`src/rtl/fetch_pkg.sv`:
```
// Shared types and defaults for the fetch-stage branch recovery table.
package fetch_pkg;

   localparam int unsigned BRT_BID_W    = 4;
   localparam int unsigned BRT_IDX_W    = 3;
   localparam int unsigned BRT_NCOMMIT  = 2;
   localparam int unsigned BRT_OQ_DEPTH = 4;
   localparam int unsigned BRT_ADDR_W   = 32;

   typedef struct packed {
      logic                  valid;
      logic [BRT_BID_W-1:0]  tag;
      logic                  taken;
      logic [BRT_ADDR_W-1:0] target;
   } brt_entry_t;

   typedef struct packed {
      logic [BRT_BID_W-1:0]  bid;
      logic [BRT_ADDR_W-1:0] pc;
      logic [1:0]            oldpattern;
      logic                  taken;
      logic [BRT_ADDR_W-1:0] target;
      logic                  nomatch;
   } brt_override_t;

   // Pointer advance modulo an arbitrary (non power-of-2) depth; n <= depth.
   function automatic int unsigned wrap_add(input int unsigned p, input int unsigned n,
                                            input int unsigned depth);
      int unsigned s;
      s = p + n;
      return (s >= depth) ? (s - depth) : s;
   endfunction

endpackage

```
`src/rtl/fetch_brt_mc_if.sv`:
```
// Prediction record, commit lanes and override handshake of the branch recovery table.
interface fetch_brt_mc_if
   import fetch_pkg::*;
#(
   parameter int unsigned NCOMMIT = BRT_NCOMMIT,
   parameter int unsigned BID_W   = BRT_BID_W,
   parameter int unsigned ADDR_W  = BRT_ADDR_W
) ();

   logic                      bp_valid;
   logic [BID_W-1:0]          bp_bid;
   logic                      bp_taken;
   logic                      bp_hit;
   logic [ADDR_W-1:0]         bp_target;
   logic                      flush;

   logic [NCOMMIT-1:0]        bc_valid;
   logic [NCOMMIT*BID_W-1:0]  bc_bid;
   logic [NCOMMIT*ADDR_W-1:0] bc_pc;
   logic [NCOMMIT*2-1:0]      bc_oldpattern;
   logic [NCOMMIT-1:0]        bc_taken;
   logic [NCOMMIT*ADDR_W-1:0] bc_target;
   logic                      bc_ready;

   logic                      bco_valid;
   logic                      bco_ready;
   logic [BID_W-1:0]          bco_bid;
   logic [ADDR_W-1:0]         bco_pc;
   logic [1:0]                bco_oldpattern;
   logic                      bco_taken;
   logic [ADDR_W-1:0]         bco_target;
   logic                      bco_nomatch;

   modport slave (
      input  bp_valid, bp_bid, bp_taken, bp_hit, bp_target, flush,
      input  bc_valid, bc_bid, bc_pc, bc_oldpattern, bc_taken, bc_target,
      output bc_ready,
      output bco_valid, bco_bid, bco_pc, bco_oldpattern, bco_taken, bco_target, bco_nomatch,
      input  bco_ready
   );

   modport master (
      output bp_valid, bp_bid, bp_taken, bp_hit, bp_target, flush,
      output bc_valid, bc_bid, bc_pc, bc_oldpattern, bc_taken, bc_target,
      input  bc_ready,
      input  bco_valid, bco_bid, bco_pc, bco_oldpattern, bco_taken, bco_target, bco_nomatch,
      output bco_ready
   );

endinterface

```
`src/rtl/fetch_brt_oq.sv`:
```
// Override queue: up to NCOMMIT in-order writes per cycle, one read, registered head.
module fetch_brt_oq
   import fetch_pkg::*;
#(
   parameter int unsigned NCOMMIT = BRT_NCOMMIT,
   parameter int unsigned DEPTH   = BRT_OQ_DEPTH
) (
   input  logic                              clk,
   input  logic                              resetn,
   input  logic          [NCOMMIT-1:0]       wr_valid_i,
   input  brt_override_t [NCOMMIT-1:0]       wr_data_i,
   input  logic                              rd_ready_i,
   output logic                              rd_valid_o,
   output brt_override_t                     rd_data_o,
   output logic [$clog2(DEPTH+1)-1:0]        count_o
);

   localparam int unsigned PTR_W = (DEPTH > 1) ? $clog2(DEPTH) : 1;
   localparam int unsigned CNT_W = $clog2(DEPTH + 1);

   brt_override_t     mem_q [DEPTH];
   brt_override_t     mem_d [DEPTH];
   logic [PTR_W-1:0]  wr_ptr_q, wr_ptr_d;
   logic [PTR_W-1:0]  rd_ptr_q, rd_ptr_d;
   logic [CNT_W-1:0]  count_q, count_d;
   logic              head_valid_q, head_valid_d;
   brt_override_t     head_q, head_d;
   logic              deq;
   int unsigned       n_enq;

   // Lanes are compacted into consecutive slots, lane 0 first; the head is
   // re-read from the post-update storage so a write into an empty queue shows next cycle.
   always_comb begin
      mem_d = mem_q;
      n_enq = 0;
      for (int i = 0; i < NCOMMIT; i++) begin
         if (wr_valid_i[i]) begin
            mem_d[PTR_W'(wrap_add(32'(wr_ptr_q), n_enq, DEPTH))] = wr_data_i[i];
            n_enq = n_enq + 1;
         end
      end
      deq          = head_valid_q & rd_ready_i;
      wr_ptr_d     = PTR_W'(wrap_add(32'(wr_ptr_q), n_enq, DEPTH));
      rd_ptr_d     = deq ? PTR_W'(wrap_add(32'(rd_ptr_q), 1, DEPTH)) : rd_ptr_q;
      count_d      = count_q + CNT_W'(n_enq) - CNT_W'(deq);
      head_valid_d = (count_d != '0);
      head_d       = head_valid_d ? mem_d[rd_ptr_d] : head_q;
   end

   always_ff @(posedge clk or negedge resetn) begin
      if (!resetn) begin
         for (int k = 0; k < DEPTH; k++) mem_q[k] <= '0;
         wr_ptr_q     <= '0;
         rd_ptr_q     <= '0;
         count_q      <= '0;
         head_valid_q <= 1'b0;
         head_q       <= '0;
      end else begin
         mem_q        <= mem_d;
         wr_ptr_q     <= wr_ptr_d;
         rd_ptr_q     <= rd_ptr_d;
         count_q      <= count_d;
         head_valid_q <= head_valid_d;
         head_q       <= head_d;
      end
   end

   assign rd_valid_o = head_valid_q;
   assign rd_data_o  = head_q;
   assign count_o    = count_q;

endmodule

```
`src/rtl/fetch_brt_mc.sv`:
```
// Multi-commit branch recovery table: records fetch predictions, checks commit
// resolutions against them and queues mispredict overrides.
module fetch_brt_mc
   import fetch_pkg::*;
#(
   parameter int unsigned BID_W    = BRT_BID_W,
   parameter int unsigned IDX_W    = BRT_IDX_W,
   parameter int unsigned NCOMMIT  = BRT_NCOMMIT,
   parameter int unsigned OQ_DEPTH = BRT_OQ_DEPTH,
   parameter int unsigned ADDR_W   = BRT_ADDR_W
) (
   input  logic          clk,
   input  logic          resetn,
   fetch_brt_mc_if.slave bus
);

   localparam int unsigned DEPTH = 1 << IDX_W;
   localparam int unsigned CNT_W = $clog2(OQ_DEPTH + 1);

   brt_entry_t                  tbl_q [DEPTH];
   brt_entry_t                  r_q;
   logic [IDX_W-1:0]            lane_idx [NCOMMIT];
   logic [NCOMMIT-1:0]          acc;
   logic [NCOMMIT-1:0]          ovr_valid;
   brt_override_t [NCOMMIT-1:0] ovr_data;
   logic                        ready;
   logic [CNT_W-1:0]            oq_count;
   logic                        oq_valid;
   brt_override_t               oq_head;

   always_ff @(posedge clk or negedge resetn) begin
      if (!resetn) begin
         r_q <= '0;
      end else begin
         r_q <= '{valid:  bus.bp_valid,
                  tag:    bus.bp_bid,
                  taken:  bus.bp_taken & bus.bp_hit,
                  target: bus.bp_target};
      end
   end

   assign ready = (32'(OQ_DEPTH) - 32'(oq_count)) >= 32'(NCOMMIT);
   assign acc   = bus.bc_valid & {NCOMMIT{ready}};

   for (genvar g = 0; g < NCOMMIT; g++) begin : g_lane
      logic [BID_W-1:0]  lane_bid;
      logic [ADDR_W-1:0] lane_target;
      brt_entry_t        ent;
      logic              hit, pred_taken, mismatch;

      assign lane_bid    = bus.bc_bid[g*BID_W +: BID_W];
      assign lane_target = bus.bc_target[g*ADDR_W +: ADDR_W];
      assign lane_idx[g] = lane_bid[IDX_W-1:0];
      // The in-flight record is younger than the array copy at the same index.
      assign ent         = (r_q.valid && (r_q.tag[IDX_W-1:0] == lane_idx[g])) ? r_q
                                                                               : tbl_q[lane_idx[g]];
      assign hit         = ent.valid && (ent.tag == lane_bid);
      assign pred_taken  = hit && ent.taken;
      assign mismatch    = (bus.bc_taken[g] != pred_taken) |
                           (bus.bc_taken[g] & (lane_target != ent.target));
      assign ovr_valid[g] = acc[g] & mismatch;
      assign ovr_data[g]  = '{bid:        lane_bid,
                              pc:         bus.bc_pc[g*ADDR_W +: ADDR_W],
                              oldpattern: bus.bc_oldpattern[g*2 +: 2],
                              taken:      bus.bc_taken[g],
                              target:     lane_target,
                              nomatch:    ~hit};
   end

   // Flush and consume clear valid bits; the record write is issued last so it wins.
   always_ff @(posedge clk or negedge resetn) begin
      if (!resetn) begin
         for (int k = 0; k < DEPTH; k++) tbl_q[k] <= '0;
      end else begin
         if (bus.flush) begin
            for (int k = 0; k < DEPTH; k++) tbl_q[k].valid <= 1'b0;
         end
         for (int i = 0; i < NCOMMIT; i++) begin
            if (acc[i]) tbl_q[lane_idx[i]].valid <= 1'b0;
         end
         if (r_q.valid) tbl_q[r_q.tag[IDX_W-1:0]] <= r_q;
      end
   end

   fetch_brt_oq #(
      .NCOMMIT (NCOMMIT),
      .DEPTH   (OQ_DEPTH)
   ) u_oq (
      .clk        (clk),
      .resetn     (resetn),
      .wr_valid_i (ovr_valid),
      .wr_data_i  (ovr_data),
      .rd_ready_i (bus.bco_ready),
      .rd_valid_o (oq_valid),
      .rd_data_o  (oq_head),
      .count_o    (oq_count)
   );

   assign bus.bc_ready       = ready;
   assign bus.bco_valid      = oq_valid;
   assign bus.bco_bid        = oq_head.bid;
   assign bus.bco_pc         = oq_head.pc;
   assign bus.bco_oldpattern = oq_head.oldpattern;
   assign bus.bco_taken      = oq_head.taken;
   assign bus.bco_target     = oq_head.target;
   assign bus.bco_nomatch    = oq_head.nomatch;

endmodule

```
`src/flat_wrapper.sv`:
```
// flat-port wrapper written by rule: the top's interface ports become plain ports
module fetch_brt_mc_flat import fetch_pkg::*;
#(
   parameter int unsigned BID_W    = BRT_BID_W,
   parameter int unsigned IDX_W    = BRT_IDX_W,
   parameter int unsigned NCOMMIT  = BRT_NCOMMIT,
   parameter int unsigned OQ_DEPTH = BRT_OQ_DEPTH,
   parameter int unsigned ADDR_W   = BRT_ADDR_W
)
  (clk, resetn, bus_bp_valid, bus_bp_bid, bus_bp_taken, bus_bp_hit, bus_bp_target, bus_flush, bus_bc_valid, bus_bc_bid, bus_bc_pc, bus_bc_oldpattern, bus_bc_taken, bus_bc_target, bus_bc_ready, bus_bco_valid, bus_bco_bid, bus_bco_pc, bus_bco_oldpattern, bus_bco_taken, bus_bco_target, bus_bco_nomatch, bus_bco_ready);
  fetch_brt_mc_if #(.NCOMMIT(NCOMMIT), .BID_W(BID_W), .ADDR_W(ADDR_W)) bus_i ();
  input  logic clk;
  input  logic resetn;
  input wire logic [$bits(bus_i.bp_valid)-1:0] bus_bp_valid;
  input wire logic [$bits(bus_i.bp_bid)-1:0] bus_bp_bid;
  input wire logic [$bits(bus_i.bp_taken)-1:0] bus_bp_taken;
  input wire logic [$bits(bus_i.bp_hit)-1:0] bus_bp_hit;
  input wire logic [$bits(bus_i.bp_target)-1:0] bus_bp_target;
  input wire logic [$bits(bus_i.flush)-1:0] bus_flush;
  input wire logic [$bits(bus_i.bc_valid)-1:0] bus_bc_valid;
  input wire logic [$bits(bus_i.bc_bid)-1:0] bus_bc_bid;
  input wire logic [$bits(bus_i.bc_pc)-1:0] bus_bc_pc;
  input wire logic [$bits(bus_i.bc_oldpattern)-1:0] bus_bc_oldpattern;
  input wire logic [$bits(bus_i.bc_taken)-1:0] bus_bc_taken;
  input wire logic [$bits(bus_i.bc_target)-1:0] bus_bc_target;
  output wire logic [$bits(bus_i.bc_ready)-1:0] bus_bc_ready;
  output wire logic [$bits(bus_i.bco_valid)-1:0] bus_bco_valid;
  output wire logic [$bits(bus_i.bco_bid)-1:0] bus_bco_bid;
  output wire logic [$bits(bus_i.bco_pc)-1:0] bus_bco_pc;
  output wire logic [$bits(bus_i.bco_oldpattern)-1:0] bus_bco_oldpattern;
  output wire logic [$bits(bus_i.bco_taken)-1:0] bus_bco_taken;
  output wire logic [$bits(bus_i.bco_target)-1:0] bus_bco_target;
  output wire logic [$bits(bus_i.bco_nomatch)-1:0] bus_bco_nomatch;
  input wire logic [$bits(bus_i.bco_ready)-1:0] bus_bco_ready;
  assign bus_i.bp_valid = bus_bp_valid;
  assign bus_i.bp_bid = bus_bp_bid;
  assign bus_i.bp_taken = bus_bp_taken;
  assign bus_i.bp_hit = bus_bp_hit;
  assign bus_i.bp_target = bus_bp_target;
  assign bus_i.flush = bus_flush;
  assign bus_i.bc_valid = bus_bc_valid;
  assign bus_i.bc_bid = bus_bc_bid;
  assign bus_i.bc_pc = bus_bc_pc;
  assign bus_i.bc_oldpattern = bus_bc_oldpattern;
  assign bus_i.bc_taken = bus_bc_taken;
  assign bus_i.bc_target = bus_bc_target;
  assign bus_bc_ready = bus_i.bc_ready;
  assign bus_bco_valid = bus_i.bco_valid;
  assign bus_bco_bid = bus_i.bco_bid;
  assign bus_bco_pc = bus_i.bco_pc;
  assign bus_bco_oldpattern = bus_i.bco_oldpattern;
  assign bus_bco_taken = bus_i.bco_taken;
  assign bus_bco_target = bus_i.bco_target;
  assign bus_bco_nomatch = bus_i.bco_nomatch;
  assign bus_i.bco_ready = bus_bco_ready;
  fetch_brt_mc #(.BID_W(BID_W), .IDX_W(IDX_W), .NCOMMIT(NCOMMIT), .OQ_DEPTH(OQ_DEPTH), .ADDR_W(ADDR_W)) u_core (.clk(clk), .resetn(resetn), .bus(bus_i));
endmodule
```
`config.mk`:
```
export PLATFORM = asap7
export DESIGN_NAME = fetch_brt_mc_flat
export DESIGN_NICKNAME = d
export VERILOG_FILES = /design/src/rtl/fetch_pkg.sv /design/src/rtl/fetch_brt_mc_if.sv /design/src/rtl/fetch_brt_oq.sv /design/src/rtl/fetch_brt_mc.sv /design/src/flat_wrapper.sv
export SDC_FILE = /design/constraint.sdc
export NUM_CORES = 1
export LEC_CHECK = 0
export BUFFER_PORTS_ARGS = -buffer_cell BUFx2_ASAP7_75t_R
export CAP_MARGIN = 0
export CORE_ASPECT_RATIO = 0.5
export CORE_MARGIN = 1
export CORE_UTILIZATION = 34
export CORNER = TC
export DETAILED_ROUTE_END_ITERATION = 10
export GPL_TIMING_DRIVEN = 1
export HOLD_SLACK_MARGIN = 8.0
export SLEW_MARGIN = 20
export SYNTH_ARGS = -nofsm -noshare
export SYNTH_HDL_FRONTEND = slang
export SYNTH_SLANG_ARGS = --single-unit
```
`constraint.sdc`:
```
# times in ps, capacitances in fF
create_clock -name clk -period 930 [get_ports clk]
set_input_delay 186 -clock clk [delete_from_list [all_inputs] [get_ports clk]]
set_output_delay 186 -clock clk [all_outputs]
set_load 3 [all_outputs]
```
==> impl_metrics.yaml, run 1 <==
floorplan:
  coreArea_mm2: 0.00190
  num_rows: 114
  die_area_mm2: 0.00209
  start_util_pct: 34.1
  fp.dieH_um: 32.9
  die_x_um: 63.7
  io_pins: 261
clock_network:
  clk_pin_slew_worst_paths_ps: 17
  cts.sinks: 693
  postCtsSetupBuffers: 0
  cts_tree: "built"
  clk_latency_ps: 94
  cts.path.max_buffers: 3
  h-tree-depth: 2
  cts_resized: 0
  ctsHoldBuffers: 0
  cts-buffers-inserted: 38
  root_buffer: "BUFx16f"
layout:
  final_layout_size_suffix_gt1_share_pct: 43.7
  diodes: 0
  syn_to_final_growth_pct: 11.4
  final_nets: 5518
global_route:
  overflow: 0
  grt_use_total_pct: 11.5
  grt_pass1_vias: 44200
  grt_max_degree: 119
  grt_pass1_wl_mm: 29.3
synth:
  synth_compound_area_share_pct: 26.5
  synth_ff_type: "DFFASRHQNx1"
  synth_cell_types: 47
  yosysTopAreaCell: "DFFASRHQNx1"
  syn_inst: 4535
  yosys.area_share.simple_pct: 24.9
  async_flop_share_pct: 100
  synth_commonest_cells: "DFFASRHQNx1 (693), NAND2x1 (674), AND2x2 (530)"
  yosys_warnings: 1
  netlist.area_leader.share_pct: 40.6
  synth_comb_area_leader: "compound AO/OA/AOI/OAI gates"
  synth-seq-cells: 693
  synthAdderAreaFrac_pct: 0.0518
  yosysMostFrequentCell: "DFFASRHQNx1"
  synth.avg_cell_area_um2: 0.143
  yosysSeqAreaShare_pct: 40.6
  yosys-top-cells-area: "DFFASRHQNx1 (41%), NAND2x1 (9.1%), OA211x2 (8.2%)"
  netlist_area_um2: 648
  synth_xor_area_share_pct: 1.56
power:
  powerDensity_mw_per_mm2: 6630
  power_leakage_nw: 531
  vdd_ir_drop_max_uv: 2690
routing:
  ant_nets: 0
  routed_wl_mm: 20.8
  drt_iter0_drc: 1474
  wire_per_inst_um: 3.65
  viasPerCell: 8.99
  vias: 51200
  dr.pass1.iters: 4
  route.detailed.drc: 0
worst_setup_path:
  cpPeakStageDelay_ps: 53
  worstSetupEndpointType: "flip-flop"
  crit_type: "input pin to flip-flop"
  start_kind: "input pin"
  arrival_ps: 923
  crit_top_cell: "XNOR2x2"
  worstPathCellList: "BUFx2, XNOR2x2, OR4x1, BUFx10, BUFx3, AO31x2, XNOR2x2, OR5x1, OR4x1, OR4x2, AO211x2, AO21x1, AND3x1, FAx1, XNOR2x2, NOR3x1, OA21x2, BUFx3, OA211x2, AO31x2"
  required_ps: 997
  critPathMaxFanout: 28
  cp_slowest_cell: "OR4x2"
sta:
  tightest_slew_ps: 247
  rsz0062_at_grt: "false"
  setup_viol: 0
  fmax_mhz: 1170
  setup_ws_ps: 73.9
  min_period_over_period_pct: 92.1
  tns_ps: 0
  period_needed_ps: 856
  final-hold-violation-count: 0
  slew_headroom_pct: 22.9
  final_max_slew_viol_count: 0
  finalClockSkew_ps: 11.4
worst_hold_path:
  hold_path.class: "flip-flop to flip-flop"
flow_run:
  maxCapViolCount: 0
placed_design:
  place.gp.congestion: 0.609
  dp_slack_ps: 14.8
  io_buffers: 260
  dpl.hpwl_mm: 14.3
run_status:
  status: "complete, no violations"
-- logic make-up after synthesis --
logic type / Yosys count
flip-flops: 693
other: 1
adder cells (fa/ha/maj): 2
AO/OA/AOI/OAI: 1336
XOR/XNOR: 63
AND/OR/NAND/NOR: 1807
buffers and inverters: 633
-- cells in the final DEF (no fill, tap or decap), types with 9 or more instances in the layout --
master and instances:
AOI21x1 217, AO211x2 11, AO21x1 134, AND4x1 39
OA211x2 453, OR4x1 42, AO32x1 27, BUFx2 265
AO31x2 82, TIEHIx1 693, INVx1 216, BUFx3 128
BUFx6f 74, XNOR2x2 44, XOR2x2 17, OR2x2 295
OAI22x1 9, OR3x1 79, BUFx24 37, DFFASRHQNx1 693
AND2x2 530, NAND2x1 674, NOR2x1 57, OA22x2 16
AND3x1 49, OA21x2 131, OA31x2 34, OAI21x1 25
BUFx10 16, AO33x2 27, OA33x2 137, NOR3x1 9
NAND3x1 10
-- per-stage QoR --
step           utilization (%)  instance area, um^2  cells  hold WS [ps]  power (mW)
3_3_place_gp              36.9                  700   5626          55.8        3.96
5_1_grt                   38.0                  722   5700          57.5        4.91
4_1_cts                   38.0                  721   5697          56.5        4.76
3_5_place_dp              36.9                  701   5631          56.5        3.99
2_1_floorplan                -                  678   5227          53.9        3.57
6_report                  38.0                  722   5700          56.5        4.78
-- per-layer routing --
metal / global-route usage (%) / wire, um / share of wire (%)
M2: 26.6 / 7300 / 35
M3: 23.6 / 10200 / 49
M4: 3.24 / 2510 / 12
M5: 2.69 / 789 / 3.8
M6: 0.0907 / 36 / 0.17
M7: 0.0345 / 7 / 0.034
-- report_power, final --
part	switching [mW]	internal [mW]	leakage (nW)
clock network	0.335	0.439	30.5
registers	0.194	1.35	128
logic	1.15	1.32	372
total	1.68	3.11	531
-- critical path: cells and delay by family --
| family | cells | cell delay (ps) |
|---|---|---|
| and+or+nand+nor | 6 | 235 |
| AOI/OAI and AO/OA | 6 | 178 |
| buffers and inverters | 4 | 146 |
| xor gates and xnor gates | 3 | 112 |
| adders and majority gates | 1 | 29 |
-- cell type report --
class,count,area (um^2)
timing repair buffer,478,45.5
fill,8770,1180
sequential,693,263
inverter,218,9.58
multi-input combinational,3208,344
tap,344,10.0
clock buffer,53,18.0
clock inverter,13,1.55
tie,693,30.3
-- registers in the layout, indices dropped and copies added (netlist names) --
register,count
u_core.u_oq.rd_valid_o,1
u_core.u_oq.wr_ptr_q,2
u_core.r_q,38
u_core.u_oq.mem_q,288
u_core.u_oq.rd_ptr_q,2
u_core.tbl_q,287
u_core.u_oq.count_o,3
u_core.u_oq.rd_data_o,72
-- worst paths after layout --
check | start | end | slack [ps] | cells past startpoint
setup reg to reg | u_core.r_q[37] | u_core.u_oq.rd_data_o[29] | 91 | 21
hold reg to reg | u_core.tbl_q[72] | u_core.tbl_q[72] | 56 | 1
setup / recovery | bus_bc_bid[1] | u_core.u_oq.rd_data_o[29] | 74 | 20
min in group asynchronous | resetn | u_core.u_oq.rd_data_o[30] | 95 | 1
max in group asynchronous | resetn | u_core.u_oq.count_o[0] | 580 | 3
hold / removal | u_core.tbl_q[72] | u_core.tbl_q[72] | 56 | 1
Power figures use the tool's default switching activity.
==> run 2: changes to the inputs <==
- clock period: 930 -> 950 ps (I/O delays scaled with it)
==> impl_metrics.yaml, run 2 (synthesis gave the netlist of run 1 again) <==
sta:
  fmax_mhz: 1160
  final_max_slew_viol_count: 0
  final-hold-violation-count: 0
  rsz0062_at_grt: "false"
  setup_viol: 0
  tightest_slew_ps: 280
  slew_headroom_pct: 12.5
  tns_ps: 0
  period_needed_ps: 862
  min_period_over_period_pct: 90.8
  finalClockSkew_ps: 13.3
routing:
  viasPerCell: 9.06
  vias: 51300
  wl_m4_mm: 2.54
  routed_wl_mm: 20.7
  dr.pass1.iters: 5
  drt_iter0_drc: 1388
  ant_nets: 0
  wl_m2_mm: 7.29
  route.detailed.drc: 0
  wl_m3_mm: 10.0
  wire_per_inst_um: 3.66
floorplan:
  io_pins: 261
  fp.dieH_um: 32.9
  coreArea_mm2: 0.00190
  num_rows: 114
  die_area_mm2: 0.00209
  die_x_um: 63.7
  start_util_pct: 34.1
clock_network:
  ctsHoldBuffers: 0
  h-tree-depth: 2
  root_buffer: "BUFx16f"
  cts-buffers-inserted: 39
  cts.path.max_buffers: 3
  cts.sinks: 693
  clk_latency_ps: 93
  cts_resized: 0
  postCtsSetupBuffers: 0
  clk_pin_slew_worst_paths_ps: 17
  cts_tree: "built"
layout:
  final_layout_size_suffix_gt1_share_pct: 43.3
  stdcell_area_um2: 717
  largest_reg_flops: 288
  syn_to_final_growth_pct: 10.7
  diodes: 0
  largest_register: "u_core.u_oq.mem_q"
  final_cell_mix: "DFFASRHQNx1 (693), TIEHIx1 (693), NAND2x1 (674)"
  final_nets: 5477
power:
  vdd_ir_drop_max_uv: 2580
  p_switching_mw: 1.64
  p_clk_share_pct: 16.9
  internal-power_mw: 3.03
  power_frac_seq_pct: 32.3
  powerDensity_mw_per_mm2: 6510
  p_sw_share_pct: 35.1
  combPwrFrac_pct: 50.8
  power_leakage_nw: 520
worst_setup_path:
  required_ps: 1016
  critPathMaxFanout: 35
  worstSetupEndpointType: "flip-flop"
  reg2reg_slack_ps: 103
  worstReg2RegStart: "u_core.r_q[34]"
  start_kind: "input pin"
  reg2regPathDepth: 19
  crit_type: "input pin to flip-flop"
  arrival_ps: 928
  worstReg2RegEnd: "u_core.u_oq.rd_data_o[37]"
placed_design:
  place.gp.congestion: 0.615
  io_buffers: 260
  place_area_um2: 695
  dpl.hpwl_mm: 14.0
worst_hold_path:
  min_path_cells: 1
  hold_start: "u_core.tbl_q[261]"
  hold_path_end: "u_core.tbl_q[261]"
  hold_path.class: "flip-flop to flip-flop"
run_status:
  status: "complete, no violations"
global_route:
  grt_use_total_pct: 11.5
  grt_max_degree: 118
  grt_pass1_vias: 43900
  grt_pass1_wl_mm: 29.1
  overflow: 0
flow_run:
  maxCapViolCount: 0
## run 2: area by class of cell
cell class | instances | area, um^2
Sequential cell | 693 | 263
Tap cell | 344 | 10.0
Clock inverter | 16 | 1.84
Inverter | 218 | 9.58
Timing Repair Buffer | 436 | 39.8
Tie cell | 693 | 30.3
Multi-Input combinational cell | 3208 | 344
Fill cell | 8681 | 1180
Clock buffer | 55 | 18.8
## run 2: how the worst max path moves through the flow
stage,cells after the start,start,end
after floorplan,24,bus_bc_bid[4],u_core.u_oq.rd_data_o[1]
after global placement,20,bus_bc_bid[2],u_core.u_oq.rd_data_o[40]
after detailed placement,20,bus_bc_bid[2],u_core.u_oq.rd_data_o[40]
after CTS,18,u_core.r_q[34],u_core.u_oq.rd_data_o[31]
after global routing,18,u_core.r_q[34],u_core.u_oq.rd_data_o[38]
final,21,bus_bc_bid[2],u_core.u_oq.rd_data_o[37]
## run 2: metrics by stage
stage | power, mW | utilization [%] | hold slack [ps] | worst slack [ps] | cells
2_1_floorplan | 3.49 | - | 53.9 | 29.2 | 5227
3_3_place_gp | 3.84 | 36.6 | 55.9 | 25.6 | 5586
3_5_place_dp | 3.86 | 36.6 | 55.4 | 22.4 | 5588
4_1_cts | 4.65 | 37.7 | 55.6 | 111 | 5659
5_1_grt | 4.78 | 37.8 | 57.0 | 89.6 | 5663
6_report | 4.66 | 37.8 | 56.1 | 87.6 | 5663
## run 2: critical path, cell delays in order
cell and delay, ps:
BUFx2 28, BUFx6f 42, NOR2x1 23, BUFx3 37
OA211x2 47, AO21x1 25, OA31x2 32, XOR2x2 30
OR4x1 38, OR4x1 35, OR4x2 52, AO211x2 32
AO21x1 25, AND3x1 28, FAx1 32, XNOR2x2 45
NOR3x1 19, OA21x2 32, BUFx3 49, OA211x2 41
AO31x2 25
## run 2: routing by layer
| layer | track usage (%) | part of all wire, % | up-vias |
|---|---|---|---|
| M7 | 0 | 0 | - |
| M3 | 23.4 | 48 | 4346 |
| M6 | 0 | 0.11 | 0 |
| M5 | 2.87 | 4.0 | 4 |
| M2 | 26.8 | 35 | 29700 |
| M4 | 2.96 | 12 | 508 |
| M1 | - | - | 16700 |
## run 2: power groups by stage
stage               combinational (mW)  clock (mW)  sequential [mW]
global placement                  2.31           0             1.52
floorplan                         2.00           0             1.49
CTS                               2.35       0.788             1.51
global route                      2.45       0.813             1.52
detailed placement                2.34           0             1.53
finish                            2.37       0.787             1.51
